==> config.mk <==
export PLATFORM = asap7
export DESIGN_NAME = mem_lsu
export DESIGN_NICKNAME = d
export VERILOG_FILES = /design/src/rtl/mem_lsu.sv
export SDC_FILE = /design/constraint.sdc
export NUM_CORES = 1
export LEC_CHECK = 0
export ABC_AREA = 1
export ABC_CLOCK_PERIOD_IN_PS = 790
export BUFFER_PORTS_ARGS = -buffer_cell BUFx4_ASAP7_75t_R
export CAP_MARGIN = 5
export CORE_ASPECT_RATIO = 1.2
export CORE_MARGIN = 0.75
export CORE_UTILIZATION = 60
export CORNER = TC
export CTS_CLUSTER_DIAMETER = 10
export DETAILED_ROUTE_END_ITERATION = 12
export PLACE_DENSITY = 0.93
export SYNTH_ARGS = -nofsm -noshare
export SYNTH_HDL_FRONTEND = slang
export SYNTH_SLANG_ARGS = --single-unit
==> constraint.sdc <==
# times in ps, capacitances in fF
create_clock -name clk -period 790 [get_ports clk]
set_input_delay 79 -clock clk [delete_from_list [all_inputs] [get_ports clk]]
set_output_delay 79 -clock clk [all_outputs]
set_load 2 [all_outputs]
==> src/rtl/mem_lsu.sv <==
// rtl/mem_lsu.sv - byte/half/word load-store unit over a word-wide memory
//
// Purpose:
//   Accepts single load/store requests from the core, turns sub-word stores
//   into an aligned read-modify-write, sign/zero-extends sub-word loads and
//   returns exactly one response per accepted request. Little-endian lanes.
//
// Optional feature macro: MEM_LSU_ALIGN_CHECK_EN
//   Defined   : misaligned half/word and reserved size 11 answer with
//               resp_err=1, resp_rdata=0 and never touch memory.
//   Undefined : resp_err is 0, size 11 acts as word, low address bits that
//               do not select a lane are ignored.
//
// Ports:
//   clk, rst                  clock, asynchronous active-low reset
//   req_valid/req_ready       request handshake (ready only in IDLE)
//   req_we, req_size,
//   req_unsigned, req_addr,
//   req_wdata                 request fields, latched at acceptance
//   resp_valid/resp_ready     response handshake
//   resp_rdata, resp_err      extended load data (0 for stores), error flag
//   mem_ren/mem_raddr/mem_rdata   memory read port (data one cycle after ren)
//   mem_wen/mem_waddr/mem_wdata   memory write port (full merged word)

module mem_lsu #(
  parameter int WIDTH = 32
) (
  input  logic             clk,
  input  logic             rst,
  input  logic             req_valid,
  output logic             req_ready,
  input  logic             req_we,
  input  logic [1:0]       req_size,
  input  logic             req_unsigned,
  input  logic [WIDTH-1:0] req_addr,
  input  logic [WIDTH-1:0] req_wdata,
  output logic             resp_valid,
  input  logic             resp_ready,
  output logic [WIDTH-1:0] resp_rdata,
  output logic             resp_err,
  output logic             mem_ren,
  output logic [WIDTH-1:0] mem_raddr,
  input  logic [WIDTH-1:0] mem_rdata,
  output logic             mem_wen,
  output logic [WIDTH-1:0] mem_waddr,
  output logic [WIDTH-1:0] mem_wdata
);

  typedef enum logic [2:0] {
    IDLE = 3'd0,
    RD   = 3'd1,
    CAP  = 3'd2,
    WR   = 3'd3,
    RESP = 3'd4
  } state_t;

  state_t state_q, state_d;

  logic             we_q;
  logic [1:0]       size_q;
  logic             uns_q;
  logic [WIDTH-1:0] addr_q;
  logic [WIDTH-1:0] wdata_q;
  logic             err_q;
  logic [WIDTH-1:0] rdata_q;
  logic [WIDTH-1:0] wword_q;

  logic             accept;
  logic             req_err;
  logic [WIDTH-1:0] word_addr;
  logic [WIDTH-1:0] load_ext;
  logic [WIDTH-1:0] store_merge;
  logic [7:0]       lane_b;
  logic [15:0]      lane_h;
  logic [WIDTH-1:0] lane_mask;

  assign accept = (state_q == IDLE) && req_valid;

`ifdef MEM_LSU_ALIGN_CHECK_EN
  assign req_err = (req_size == 2'b11)
                 || ((req_size == 2'b01) && req_addr[0])
                 || ((req_size == 2'b10) && (req_addr[1:0] != 2'b00));
`else
  assign req_err = 1'b0;
`endif

  // Aligned address by masking only; no carry into upper bits.
  assign word_addr = {addr_q[WIDTH-1:2], 2'b00};

  // Lane extraction from the word read back in CAP.
  assign lane_b = 8'(mem_rdata >> {addr_q[1:0], 3'b000});
  assign lane_h = addr_q[1] ? mem_rdata[31:16] : mem_rdata[15:0];

  always_comb begin
    load_ext = mem_rdata;
    case (size_q)
      2'b00:   load_ext = {{24{~uns_q & lane_b[7]}}, lane_b};
      2'b01:   load_ext = {{16{~uns_q & lane_h[15]}}, lane_h};
      default: load_ext = mem_rdata;
    endcase
  end

  // Store merge: replicate the store data across lanes and keep only the
  // addressed lane(s) from it; the rest comes from the word just read.
  always_comb begin
    lane_mask   = '1;
    store_merge = wdata_q;
    case (size_q)
      2'b00: begin
        lane_mask   = 32'h0000_00FF << {addr_q[1:0], 3'b000};
        store_merge = (mem_rdata & ~lane_mask) | ({4{wdata_q[7:0]}} & lane_mask);
      end
      2'b01: begin
        lane_mask   = addr_q[1] ? 32'hFFFF_0000 : 32'h0000_FFFF;
        store_merge = (mem_rdata & ~lane_mask) | ({2{wdata_q[15:0]}} & lane_mask);
      end
      default: begin
        lane_mask   = '1;
        store_merge = wdata_q;
      end
    endcase
  end

  // State register
  always_ff @(posedge clk or negedge rst) begin
    if (!rst) state_q <= IDLE;
    else      state_q <= state_d;
  end

  // Next-state logic
  always_comb begin
    state_d = state_q;
    case (state_q)
      IDLE: begin
        if (req_valid) begin
          if (req_err)                   state_d = RESP;
          else if (req_we && req_size[1]) state_d = WR;
          else                           state_d = RD;
        end
      end
      RD:   state_d = CAP;
      CAP:  state_d = we_q ? WR : RESP;
      WR:   state_d = RESP;
      RESP: if (resp_ready) state_d = IDLE;
      default: state_d = IDLE;
    endcase
  end

  // Request latch and datapath registers
  always_ff @(posedge clk or negedge rst) begin
    if (!rst) begin
      we_q    <= 1'b0;
      size_q  <= 2'b00;
      uns_q   <= 1'b0;
      addr_q  <= '0;
      wdata_q <= '0;
      err_q   <= 1'b0;
      rdata_q <= '0;
      wword_q <= '0;
    end else if (accept) begin
      we_q    <= req_we;
      size_q  <= req_size;
      uns_q   <= req_unsigned;
      addr_q  <= req_addr;
      wdata_q <= req_wdata;
      err_q   <= req_err;
      rdata_q <= '0;
      wword_q <= req_wdata;
    end else if (state_q == CAP) begin
      if (we_q) wword_q <= store_merge;
      else      rdata_q <= load_ext;
    end
  end

  // Output decode; addresses and data are zero outside their access cycle.
  // req_ready is also qualified by rst so it reads 0 while reset is held.
  always_comb begin
    req_ready  = 1'b0;
    resp_valid = 1'b0;
    resp_rdata = '0;
    resp_err   = 1'b0;
    mem_ren    = 1'b0;
    mem_raddr  = '0;
    mem_wen    = 1'b0;
    mem_waddr  = '0;
    mem_wdata  = '0;
    case (state_q)
      IDLE: req_ready = rst;
      RD: begin
        mem_ren   = 1'b1;
        mem_raddr = word_addr;
      end
      WR: begin
        mem_wen   = 1'b1;
        mem_waddr = word_addr;
        mem_wdata = wword_q;
      end
      RESP: begin
        resp_valid = 1'b1;
        resp_rdata = rdata_q;
        resp_err   = err_q;
      end
      default: ;
    endcase
  end

endmodule

==> results of run 1 <==
## power breakdown
group,total (W),switching (W),internal [W]
Sequential,0.000426,0.0000895,0.000336
Combinational,0.000787,0.000470,0.000317
Clock,0.000197,0.0000845,0.000113
Total,0.00141,0.000644,0.000766
## synthesized netlist by cell type
cell / instances / area share [%]
AO21x1: 91 / 6.0
AO22x1: 7 / 0.69
INVx3: 1 / 0.055
NOR2x2: 2 / 0.22
OR3x1: 11 / 0.73
BUFx6f: 3 / 0.33
OAI22x1: 30 / 3.3
OAI21x1: 79 / 6.9
TIELOx1: 1 / 0.033
DFFASRHQNx1: 135 / 39
BUFx2: 67 / 3.7
BUFx4f: 4 / 0.35
NAND2x2: 2 / 0.22
INVx4: 1 / 0.066
AND4x1: 2 / 0.15
NAND2x1: 54 / 3.6
AOI21x1: 88 / 7.7
INVx1: 125 / 4.1
OA21x2: 13 / 1.0
AOI211x1: 9 / 1.2
BUFx3: 6 / 0.40
NOR2x1: 124 / 8.2
NAND3x2: 1 / 0.22
AND3x1: 60 / 4.0
TIEHIx1: 1 / 0.033
AND2x2: 125 / 8.2
## stage by stage
step                worst slack (ps)  total power, W  hold slack [ps]  utilization, %  cell area (um^2)
detailed placement               297         0.00121             59.5            73.1               160
CTS                              209         0.00140             9.01            75.3               165
finish                           200         0.00141             6.71            75.3               165
global route                     185         0.00146             5.75            75.3               165
floorplan                        490         0.00109             54.7               -               139
global placement                 309         0.00119             59.1            73.1               160
## path summary, 6_finish.rpt
| path | cells past startpoint | endpoint | start |
|---|---|---|---|
| max | 6 | mem_wdata[16] | state_q[1] |
| min | 1 | wword_q[21] | rst |
| max reg2reg | 7 | wword_q[9] | size_q[1] |
| min reg2reg | 1 | rdata_q[5] | rdata_q[5] |
| max in group asynchronous | 2 | wdata_q[24] | rst |
| min in group clk | 2 | addr_q[6] | req_addr[6] |
## state kept, by name, summed over array words and instances (netlist names)
register,cells
wword_q,32
wdata_q,32
we_q,1
rdata_q,32
uns_q,1
state_q,3
addr_q,32
size_q,2
## cell type report
cell class / instances / area (um^2)
clock buffers: 22 / 4.17
clock inverters: 10 / 0.831
fillers: 1039 / 54.1
inverters: 127 / 5.64
multi-input cells: 698 / 69.4
flip-flops and latches: 135 / 51.2
well taps: 120 / 3.50
tie cells: 140 / 6.12
repair buffers: 241 / 24.6
## routing by layer
layer | vias to the layer above | part of all wire, %
M4 | 180 | 15
M3 | 921 | 50
M6 | 0 | 0.031
M1 | 3862 | -
M7 | - | 0
M2 | 5548 | 29
M5 | 2 | 6.0
## worst max-delay path, delay by kind of cell (launching register included)
| kind | cells | cell delay [ps] |
|---|---|---|
| buffers and inverters | 3 | 205 |
| flip-flops | 1 | 74 |
| AND/OR/NAND/NOR | 3 | 125 |
## cell families (layout without fill, tap and decap cells)
kind of cell	Yosys count	in the layout	synth area share, %
other cells	2	140	0.0660
compound gates	317	317	26.9
simple gates	381	381	25.5
flops	135	135	38.6
buf+inv	207	400	9.00
==> results, run 1 <==
- The clock buffer count from CTS is 17.
- The critical path's largest stage delay is 144 ps.
- The number of cells upsized or downsized after cts is 0.
- The leakage component of the power is 134 nW.
- The M3 wire length is 1600 um.
- Setup repair after global routing left no endpoint under its margin.
- The clock edge transition at the registers on the reported setup and hold paths is 16 ps.
- After floorplanning, the core was divided into 60 placement rows.
- The H-tree was split into 4 levels.
- The total of warnings raised by yosys is 1.
- The overall die area is 268 um^2.
- Hold repair after CTS inserted 0 buffers.
- The minimum clock period is 590 ps.
- The I/O pin count is 237.
- The core box area is 220 um^2.
- Dividing the detail-routed via count by the number of cells gives 7.04.
- The setup fix buffers added after clock tree synthesis is 0.
- For the worst-skew pair, the clock arrives at the later sink with an insertion delay of 84 ps.
- Wires add up to 3190 um.
- The height of the die is 17.8 um.
- The top cell types in the final layout, fill and taps aside, are BUFx4, DFFASRHQNx1, TIEHIx1.
- The kind of capture point of the worst setup path is a primary output.
- The largest individual stage delay along the critical path comes from the cell INVx2.
- The reg-to-reg setup timing slack is 294 ps.
- The final number of max-transition violations is 0.
- The length of routed M4 wiring is 471 um.
- Walking the worst path, the cells encountered are INVx1 -> NAND2x1 -> NOR2x1 -> INVx2 -> NOR2x1 -> BUFx4.
- After the flow finishes, the layout carries non-filler instances totaling 1493.
- The peak ir drop on the vdd network is 2.75 mV.
- TritonCTS built the clock tree.
- Setup violations remaining at the end of the flow were counted as 0.
- The M2 demand-to-capacity share in global routing is 32.0%.
- In this run the clock root is driven by a BUFx4.
- The final count of hold timing violations is 0.
- The cell area that synthesis handed to floorplanning was 133 um^2.
- Once detailed placement completed, the half-perimeter wirelength came to 2410 um.
- The final route contains 10500 vias.
- The first global-routing pass estimated 5080 um of wire.
- The clock passes through at most 2 buffers.
- The first-pass iteration count of the detailed router is 4.
- The gate count after technology mapping is 1042.
- The highest attainable clock frequency is 1.69 GHz.
- For this run the aggregate overflow at the end of global routing stands at 0.
- The flow ran to the end, and the final reports show no timing, DRC or antenna violations.
- Global routing used 5.34% of the available M4 tracks.
- The fraction of final layout cells with drive strength greater than 1 is 30.5%.
- The residual antenna-violating net count after detailed routing is 0.
- The antenna diode instance count is 0.
- The slew at the pin closest to its max-slew limit is 287 ps.
- The most numerous cell type found on the critical path is NOR2x1.
- The most common cell after layout, fill and taps aside is BUFx4.
- The average wire per cell in the routed design is 2.13 um.
- The critical path is of the flip-flop to primary output type.
- The M2 wire length is 924 um.
- Along the worst path, the maximum fanout reaches 40.
- The die outline width is 15.1 um.
- The post-placement cell count is 1461.
- Global routing used 14.8% of the available tracks across all layers.
- For this run, the post-layout net count is 1464.
- The critical path data required time is 711 ps.
- The busiest metal layer after global routing is M2.
- Averaged over all synthesized cells, the footprint is 0.127 um^2.
- Power spread over the standard cell area amounts to 8520 mW/mm^2.
- The number of violations reported at the end of detailed-routing iteration 0 is 287.
- The initial standard-cell utilization of the core is 60.4%.
- The post-synthesis cell type count is 26.
- For this run, design rule violations remaining after detail routing come to 0.
- The largest net degree at the start of global routing is 100.
- In this run the tool buffered the top-level ports with 231 buffer cells.
- The congestion estimate from routability-driven global placement came to 0.590.
- The total clock sinks is 135.
- The via count of the first global-routing pass came to 9986.
- The total negative slack is 0 ps.
- The routing usage on M3 is 29.8%.
- The post-route clock period utilization is 74.7%.
- The part of the Yosys area used for sequential elements is 38.6%.
- Between clock sinks in the finished design, the worst skew comes to 4.76 ps.
- In this run the tightest slew margin relative to its limit is 10.3%.
- Data on the critical path arrives at its endpoint at 511 ps.
- The kind of start point of the critical path is a flip-flop.
- From synthesis to final layout, the design area changed by 24.7%.
- The total of max-cap violations is 0.
- The number of synthesized register bits is 135.
- The worst min-delay path category is primary input to asynchronous set/reset pin.
No activity file was read; power rests on OpenSTA's default activity.
==> run 2: changes to the inputs <==
==> config.mk (replaced) <==
export PLATFORM = asap7
export DESIGN_NAME = mem_lsu
export DESIGN_NICKNAME = d
export VERILOG_FILES = /design/src/rtl/mem_lsu.sv
export SDC_FILE = /design/constraint.sdc
export NUM_CORES = 1
export LEC_CHECK = 0
export ABC_AREA = 0
export ABC_CLOCK_PERIOD_IN_PS = 620
export BUFFER_PORTS_ARGS = -buffer_cell BUFx4_ASAP7_75t_R
export CAP_MARGIN = 5
export CORE_ASPECT_RATIO = 1.2
export CORE_MARGIN = 0.75
export CORE_UTILIZATION = 55
export CORNER = TC
export CTS_CLUSTER_DIAMETER = 10
export DETAILED_ROUTE_END_ITERATION = 12
export PLACE_DENSITY = 0.88
export SYNTH_ARGS = -nofsm -noshare
export SYNTH_HDL_FRONTEND = slang
export SYNTH_SLANG_ARGS = --single-unit
==> constraint.sdc (replaced) <==
# times in ps, capacitances in fF
create_clock -name clk -period 620 [get_ports clk]
set_input_delay 62 -clock clk [delete_from_list [all_inputs] [get_ports clk]]
set_output_delay 62 -clock clk [all_outputs]
set_load 2 [all_outputs]
==> run 2 against run 1 <==
  * Cell count shrank 12%
  * Count of clock-buffer cells in the layout stayed put
  * Clock power is 27% higher
  * Global-route usage is 0.83 points lower
  * Sequential cell count stayed put
  * Non-clock buffer count grew 5
  * Critical endpoint is now mem_waddr[27]
  * Largest power group unchanged
==> results, run 2 <==
- The slowest library cell on the worst path is OR3x1.
- STA classifies the critical path endpoint as a primary output.
- The total of warnings raised by yosys is 1.
- Port buffering added 231 buffers.
- The depth of the CTS H-tree is 4.
- The die is 17.6 um tall.
- The total overflow left after global routing is 0.
- The worst slew slack as a fraction of its limit is 19.5%.
- The final non-filler cell area is 153 um^2.
- Among all cell types in the netlist, the one instantiated most often is NOR2x1.
- The share of synthesized registers carrying an async set or reset is 100%.
- The mean post-synth cell area is 0.139 um^2.
- The commonest cells after synthesis are NOR2x1, DFFASRHQNx1, AO21x1, BUFx2, INVx1.
- TritonCTS created 17 clock buffers.
- Subtracting the final worst setup slack from the clock period gives 480 ps.
- The first-pass iteration count of the detailed router is 4.
- In this run, the combinational gates consume 50.6% of the power.
- The xor/xnor share of the synthesized area is 0%.
- At the pin with the least slew margin, the transition time is 257 ps.
- The maximum clock skew at final layout is 6.06 ps.
- The biggest area contributor in the post-synthesis netlist is DFFASRHQNx1.
- The gate count after technology mapping is 861.
- The worst path buffer plus inverter count is 3.
- The number of synthesized register bits is 135.
- In the global route stage, overall resource usage came out at 14.0%.
- In this design, the largest share of critical-path delay is due to buffers and inverters.
- The final count of hold timing violations is 0.
- Setup violations remaining at the end of the flow were counted as 0.
- The synthesized netlist devotes 20.0% of its cell area to simple gates.
- The signed area change from the synthesized netlist to the final layout is 28.0%.
- The peak ir drop on the vdd network is 3.72 mV.
- The highest attainable clock frequency is 2.08 GHz.
- In this run the deepest clock path goes through 2 buffers.
- Dividing the detail-routed wire length by the instance count gives 2.31 um.
- The master cell of the clock root buffer is BUFx4.
- The congestion estimate from routability-driven global placement came to 0.634.
- The fraction of final layout cells with drive strength greater than 1 is 32.8%.
- The die outline width is 14.9 um.
- Leaving out fill and tap cells, the most frequent cell in the layout is BUFx4.
- Cell internal power was estimated by the tool at 0.000981 W.
- The fraction of power spent switching nets is 40.8%.
- For the worst setup path, the data required time is 558 ps.
- In this design, the stage delay of the slowest critical-path cell is 86 ps.
- The final number of max-transition violations is 0.
- Timing analysis after detailed placement gives a worst setup slack of 219 ps.
- After the last flow step, the layout net total stands at 1291.
- The HPWL after detailed placement is 2280 um.
- Setup repair after global routing left no endpoint under its margin.
- The worst hold path belongs to the class primary input to flip-flop.
- The floorplan has 59 rows.
- For this design the static power due to leakage is 117 nW.
- The CTS tree is built.
- The first-pass GRT wire length is 4670 um.
- The worst setup path is of the flip-flop to primary output kind.
- In the routed design, unresolved DRC markers number 0.
- The initial standard-cell utilization of the core is 55.9%.
- The total negative slack is 0 ps.
- For this design the total switching power over the nets is 0.000675 W.
- The dominant synthesized flop cell is DFFASRHQNx1.
- By area, the combinational part of the netlist is dominated by compound AO/OA/AOI/OAI gates.
- The total clock sinks is 135.
- The final layout contains routed wiring with a total length of 3040 um.
- The maximum fanout encountered on the critical timing path is 19.
- The standard cell area after detailed placement is 148 um^2.
- By area the synthesized netlist is led by DFFASRHQNx1, NOR2x1, AO21x1.
- In this run the biggest area consumer among cell types represents 42.9% of the synthesized area.
- The areal power density over the cells is 10800 mW/mm^2.
- Including well taps, the total number of placed cells is 1285.
- The filler-free cell count of the finished design is 1318.
- The via count of the first global-routing pass is 8775.
- The antenna diode instance count is 0.
- Summing over every cut layer, the via total after detailed routing is 9800.
- The critical path goes through INVx1 -> OR3x1 -> BUFx3 -> NOR2x1 -> BUFx4.
- The compound-cell area share of the yosys netlist is 30.0%.
- After floorplanning, the core was sized to cover 213 um^2.
- The largest net degree at the start of global routing is 76.
- The number of cells upsized or downsized after cts is 0.
- In this run the remaining antenna-violating nets after routing total 0.
- The via-per-instance ratio is 7.44.
- Clock-pin slew was measured on the worst setup and hold paths at 15 ps.
- 237 I/O pins were placed.
- In the final routing, the length of wire on M2 measures 911 um.
- The floorplan step defined a die boundary enclosing 263 um^2.
- The number of violations reported at the end of detailed-routing iteration 0 is 373.
- In the layout the commonest cells are BUFx4, NOR2x1, DFFASRHQNx1, TIEHIx1, AO21x1.
- The clock network accounts for 15.2% of the total power.
- Summed over all nets, wire length on M3 after detailed routing comes to 1510 um.
- Data arrives at the worst endpoint at 418 ps.
- The total of max-cap violations is 0.
- Once routing completed, OpenROAD measured the worst setup slack at 140 ps.
- Detailed routing placed a total of 421 um of wire on M4.
- Of the synthesized area, sequential elements account for 42.9%.
- The synthesized netlist occupies a cell area of 119 um^2.
- The kind of start point of the critical path is a flip-flop.
- The post-route clock period utilization is 77.4%.
- The later pin in the worst-skew pair is clocked with a latency of 85 ps.
- The post-synthesis share of cell area spent on full adders, half adders and majority gates is 0%.
- The run finished with clean final reports.
- The synthesized netlist contains 29 unique library cells.
- The part of the total power dissipated in sequential elements is 34.2%.
-- run 2: changes by cell type in the layout (fill, tap and decap cells not counted), sizes merged, moves of 24 or more --
cell	previous run	this run
AND2	125	25
AOI21	88	9
INV	137	62
NOR2	126	181
AND3	60	10
OA211	0	42
OAI21	79	42
OA21	13	43
AO22	7	36
NAND2	56	27
AO21	91	115
-- run 2: layout make-up --
cell class,count,area [um^2]
fillers,1129,60.7
multi-input cells,595,59.6
flip-flops and latches,135,51.2
repair buffers,246,25.0
tie cells,140,6.12
clock buffers,22,4.17
well taps,118,3.44
inverters,52,2.29
clock inverters,10,0.831
-- run 2: what timing repair did --
item,4_1_cts,5_1_grt
setup buffers,0,0
hold buffers,0,1
hold endpoints to repair,0,11
-- run 2: final timing paths --
check                              start             to  slack, ps  cells after the start
setup reg to reg               size_q[0]    wword_q[24]        204                      5
hold reg to reg              wword_q[11]    wword_q[11]         59                      1
hold / removal             req_wdata[18]    wdata_q[18]          4                      2
max in group asynchronous            rst     wword_q[7]        440                      3
setup / recovery              state_q[2]  mem_waddr[27]        140                      5
min in group asynchronous            rst    wword_q[11]          5                      2
-- run 2: power groups by stage --
stage                     registers (W)  clock network (W)  logic (W)
final                          0.000566           0.000251   0.000838
after global routing           0.000575           0.000261   0.000871
after CTS                      0.000565           0.000251   0.000831
after detailed placement       0.000569                  0   0.000827
after global placement         0.000568                  0   0.000817
after floorplan                0.000533                  0   0.000716
-- run 2: logic make-up after synthesis --
| group | Yosys count |
|---|---|
| AO/OA/AOI/OAI | 327 |
| buffers and inverters | 129 |
| flip-flops | 135 |
| other | 2 |
| AND/OR/NAND/NOR | 268 |
-- run 2: per-stage QoR --
stage	total power [W]	hold WS [ps]	util [%]
floorplan	0.00125	40.8	-
global placement	0.00138	59.1	69.2
detailed placement	0.00140	59.4	69.2
CTS	0.00165	1.02	71.5
global route	0.00171	0.0353	71.5
finish	0.00166	4.23	71.5
-- run 2: metal layers --
layer | vias to the layer above | global-route usage (%) | share of wire, %
M5 | 0 | 5.72 | 6.4
M3 | 979 | 28.8 | 50
M7 | - | 0 | 0
M1 | 3488 | - | -
M2 | 5141 | 30.9 | 30
M4 | 192 | 3.48 | 14
M6 | 0 | 0 | 0
==> run 3: changes to the inputs <==
==> config.mk (replaced) <==
export PLATFORM = asap7
export DESIGN_NAME = mem_lsu
export DESIGN_NICKNAME = d
export VERILOG_FILES = /design/src/rtl/mem_lsu.sv
export SDC_FILE = /design/constraint.sdc
export NUM_CORES = 1
export LEC_CHECK = 0
export ABC_AREA = 1
export ABC_CLOCK_PERIOD_IN_PS = 415
export BUFFER_PORTS_ARGS = -buffer_cell BUFx4_ASAP7_75t_R
export CAP_MARGIN = 5
export CORE_ASPECT_RATIO = 1.2
export CORE_MARGIN = 0.75
export CORE_UTILIZATION = 51
export CORNER = TC
export CTS_CLUSTER_DIAMETER = 10
export DETAILED_ROUTE_END_ITERATION = 12
export PLACE_DENSITY = 0.85
export SYNTH_ARGS = -nofsm -noshare
export SYNTH_HDL_FRONTEND = slang
export SYNTH_SLANG_ARGS = --single-unit
==> constraint.sdc (replaced) <==
# times in ps, capacitances in fF
create_clock -name clk -period 415 [get_ports clk]
set_input_delay 41.5 -clock clk [delete_from_list [all_inputs] [get_ports clk]]
set_output_delay 41.5 -clock clk [all_outputs]
set_load 2 [all_outputs]
==> run 3 against run 2 <==
  * Cell area up 13%
  * Clock power is 51% higher
  * Sequential cell count unchanged
  * Critical path depth up 2
  * Core utilization shrank 4.7 points
  * Sequential share of layout area decreased by 3.8 points
  * Global-route usage decreased by 1.2 points
  * Largest power group unchanged
  * Register-to-register slack got worse by 160 ps
  * Non-clock buffer count increased by 81
  * Worst setup slack worse by 120 ps
  * Total power increased by 64%
  * First-iteration DRC count fell by 54%
==> results, run 3 (synthesis results as in run 1) <==
- The filler-free cell count of the finished design is 1587.
- The antenna diode instance count is 0.
- The largest net degree at the start of global routing is 81.
- The fraction of final layout cells with drive strength greater than 1 is 34.5%.
- Subtracting the final worst setup slack from the clock period gives 395 ps.
- The internal power of the cells totals 0.00148 W.
- The tool flagged a number of max-cap violations equal to 0.
- The total negative slack is 0 ps.
- The library cell used most frequently in the layout, excluding fill and tap cells, is BUFx4.
- Dividing the detail-routed wire length by the instance count gives 2.06 um.
- The worst hold slack across all endpoints is 2.82 ps.
- Data on the critical path is required at its endpoint by 374 ps.
- For this run, the post-layout net count is 1550.
- In this run the worst path has a maximum fanout of 23.
- The first global-routing pass estimated 5080 um of wire.
- The share of power burned in combinational logic is 56.9%.
- From bottom edge to top edge, the die measures 19.2 um.
- The capturing element of the worst setup path is mem_wdata[14].
- Power spread over the standard cell area amounts to 15700 mW/mm^2.
- The maximum clock skew at final layout is 6.32 ps.
- The slew at the pin closest to its max-slew limit is 216 ps.
- The startpoint of the tightest hold check path is req_wdata[9].
- Detailed placement ended at an HPWL of 2440 um.
- In the layout the commonest cells are BUFx4, DFFASRHQNx1, TIEHIx1.
- In the routed layout, each cell is associated on average with a via count of 6.85.
- The total chip power is 0.00271 W.
- The number of design rule violations left after detail routing is 0.
- The kind of start point of the critical path is a flip-flop.
- The first element of the critical path is state_q[1].
- The core box area is 258 um^2.
- For this run the aggregate overflow at the end of global routing stands at 0.
- The first detailed-routing pass took 4 iterations.
- The analysis attributes to net switching a power of 0.00123 W.
- After floorplanning, the core was divided into 65 placement rows.
- Setup repair after global routing left no endpoint under its margin.
- The worst register-to-register path begins at state_q[0].
- For this design, the sink count on the clock tree is 135.
- The fraction of power spent switching nets is 45.4%.
- The final layout contains routed wiring with a total length of 3270 um.
- The master cell of the clock root buffer is BUFx4.
- The post-placement cell count is 1482.
- The post-route clock period utilization is 95.3%.
- The part of the total power dissipated in sequential elements is 29.1%.
- The run finished with clean final reports.
- For the worst-skew pair, the clock arrives at the later sink with an insertion delay of 87 ps.
- The clock buffer count from CTS is 17.
- The via count of the first global-routing pass is 9991.
- The highest attainable clock frequency is 2.53 GHz.
- Measured in cells, the most critical reg-to-reg path has a length of 8.
- Global routing consumed, over all layers together, 12.8% of the routing resources.
- The final count of hold timing violations came to 0.
- The depth of the CTS H-tree is 4.
- In this run the worst hold path is classified as primary input to flip-flop.
- The portion of total power attributed to the clock network is 14.0%.
- Setup violations remaining at the end of the flow were counted as 0.
- The worst slew slack as a fraction of its limit is 32.5%.
- The overall die area is 311 um^2.
- The signed area change from the synthesized netlist to the final layout is 30.0%.
- The I/O pin count is 237.
- The leakage component of the power is 141 nW.
- In this run, the number of DRC markers left after iteration 0 of detailed routing was 172.
- Once the floorplan was initialized, standard cells occupied 51.5% of the core.
- The total via count after detailed routing is 10900.
- The number of setup buffers added after CTS is 0.
- The setup check on the worst reg-to-reg path leaves a slack of 41 ps.
- IR analysis of the VDD net gives a maximum drop of 5.31 mV.
- The worst setup path is of the flip-flop to primary output kind.
- The clock edge transition at the registers on the reported setup and hold paths is 15 ps.
- The number of I/O port buffers is 231.
- STA classifies the critical path endpoint as a primary output.
- TritonCTS built the clock tree.
- The final number of max-transition violations is 0.
- The clock passes through at most 2 buffers.
- The die is 16.2 um wide.
- In this run the remaining antenna-violating nets after routing total 0.
- Routability-driven placement finished with a final weighted congestion of 0.578.
- The arrival time at the worst endpoint is 354 ps.
- The worst reg2reg path endpoint is wword_q[11].
-- run 3: layout make-up --
class	instances	area [um^2]
Tie cell	140	6.12
Timing Repair Buffer	327	31.2
Tap cell	130	3.79
Clock buffer	21	4.16
Fill cell	1249	85.4
Sequential cell	135	51.2
Clock inverter	9	0.802
Multi-Input combinational cell	698	69.4
Inverter	127	5.64
-- run 3: through the flow --
stage | setup WS, ps | cell area [um^2] | utilization, %
2_1_floorplan | 136 | 139 | -
3_3_place_gp | 80.9 | 162 | 62.8
3_5_place_dp | 72.3 | 162 | 62.8
4_1_cts | 15.2 | 170 | 66.0
5_1_grt | 1.77 | 172 | 66.9
6_report | 19.5 | 172 | 66.9
-- run 3: power groups by stage --
stage / Clock, W / Combinational, W / Sequential (W)
5_1_grt: 0.000392 / 0.00161 / 0.000795
2_1_floorplan: 0 / 0.00131 / 0.000759
3_3_place_gp: 0 / 0.00149 / 0.000791
4_1_cts: 0.000380 / 0.00152 / 0.000786
6_report: 0.000380 / 0.00154 / 0.000788
3_5_place_dp: 0 / 0.00151 / 0.000793
-- run 3: how the worst min path moves through the flow --
stage                              to  slack [ps]  depth (start not counted)
after floorplan             addr_q[0]          20                          0
after global placement     rdata_q[7]          58                          1
after detailed placement   rdata_q[5]          58                          1
after CTS                 wdata_q[13]        0.01                          3
after global routing       wdata_q[9]        0.04                          3
final                      wdata_q[9]           3                          3
-- run 3: timing repair --
item / CTS / global route
hold endpoints to repair: 95 / 34
resized for setup: 0 / 1
endpoints found under the setup margin: 0 / 1
hold buffers: 46 / 29
-- run 3: worst max-delay path, cell delays in order (launching register included) --
cell and delay (ps):
DFFASRHQNx1 75, INVx1 21, NAND2x1 19, NOR2x1 21, INVx2 13, BUFx3 47, NOR2x1 22, BUFx4 32
-- run 3: metal layers --
layer / GRT usage [%] / vias up / wire length (um)
M6: 0 / 0 / 0
M1: - / 4032 / -
M7: 0 / - / 0
M5: 3.36 / 0 / 115
M2: 28.2 / 5891 / 1080
M3: 26.7 / 802 / 1670
M4: 4.42 / 141 / 406
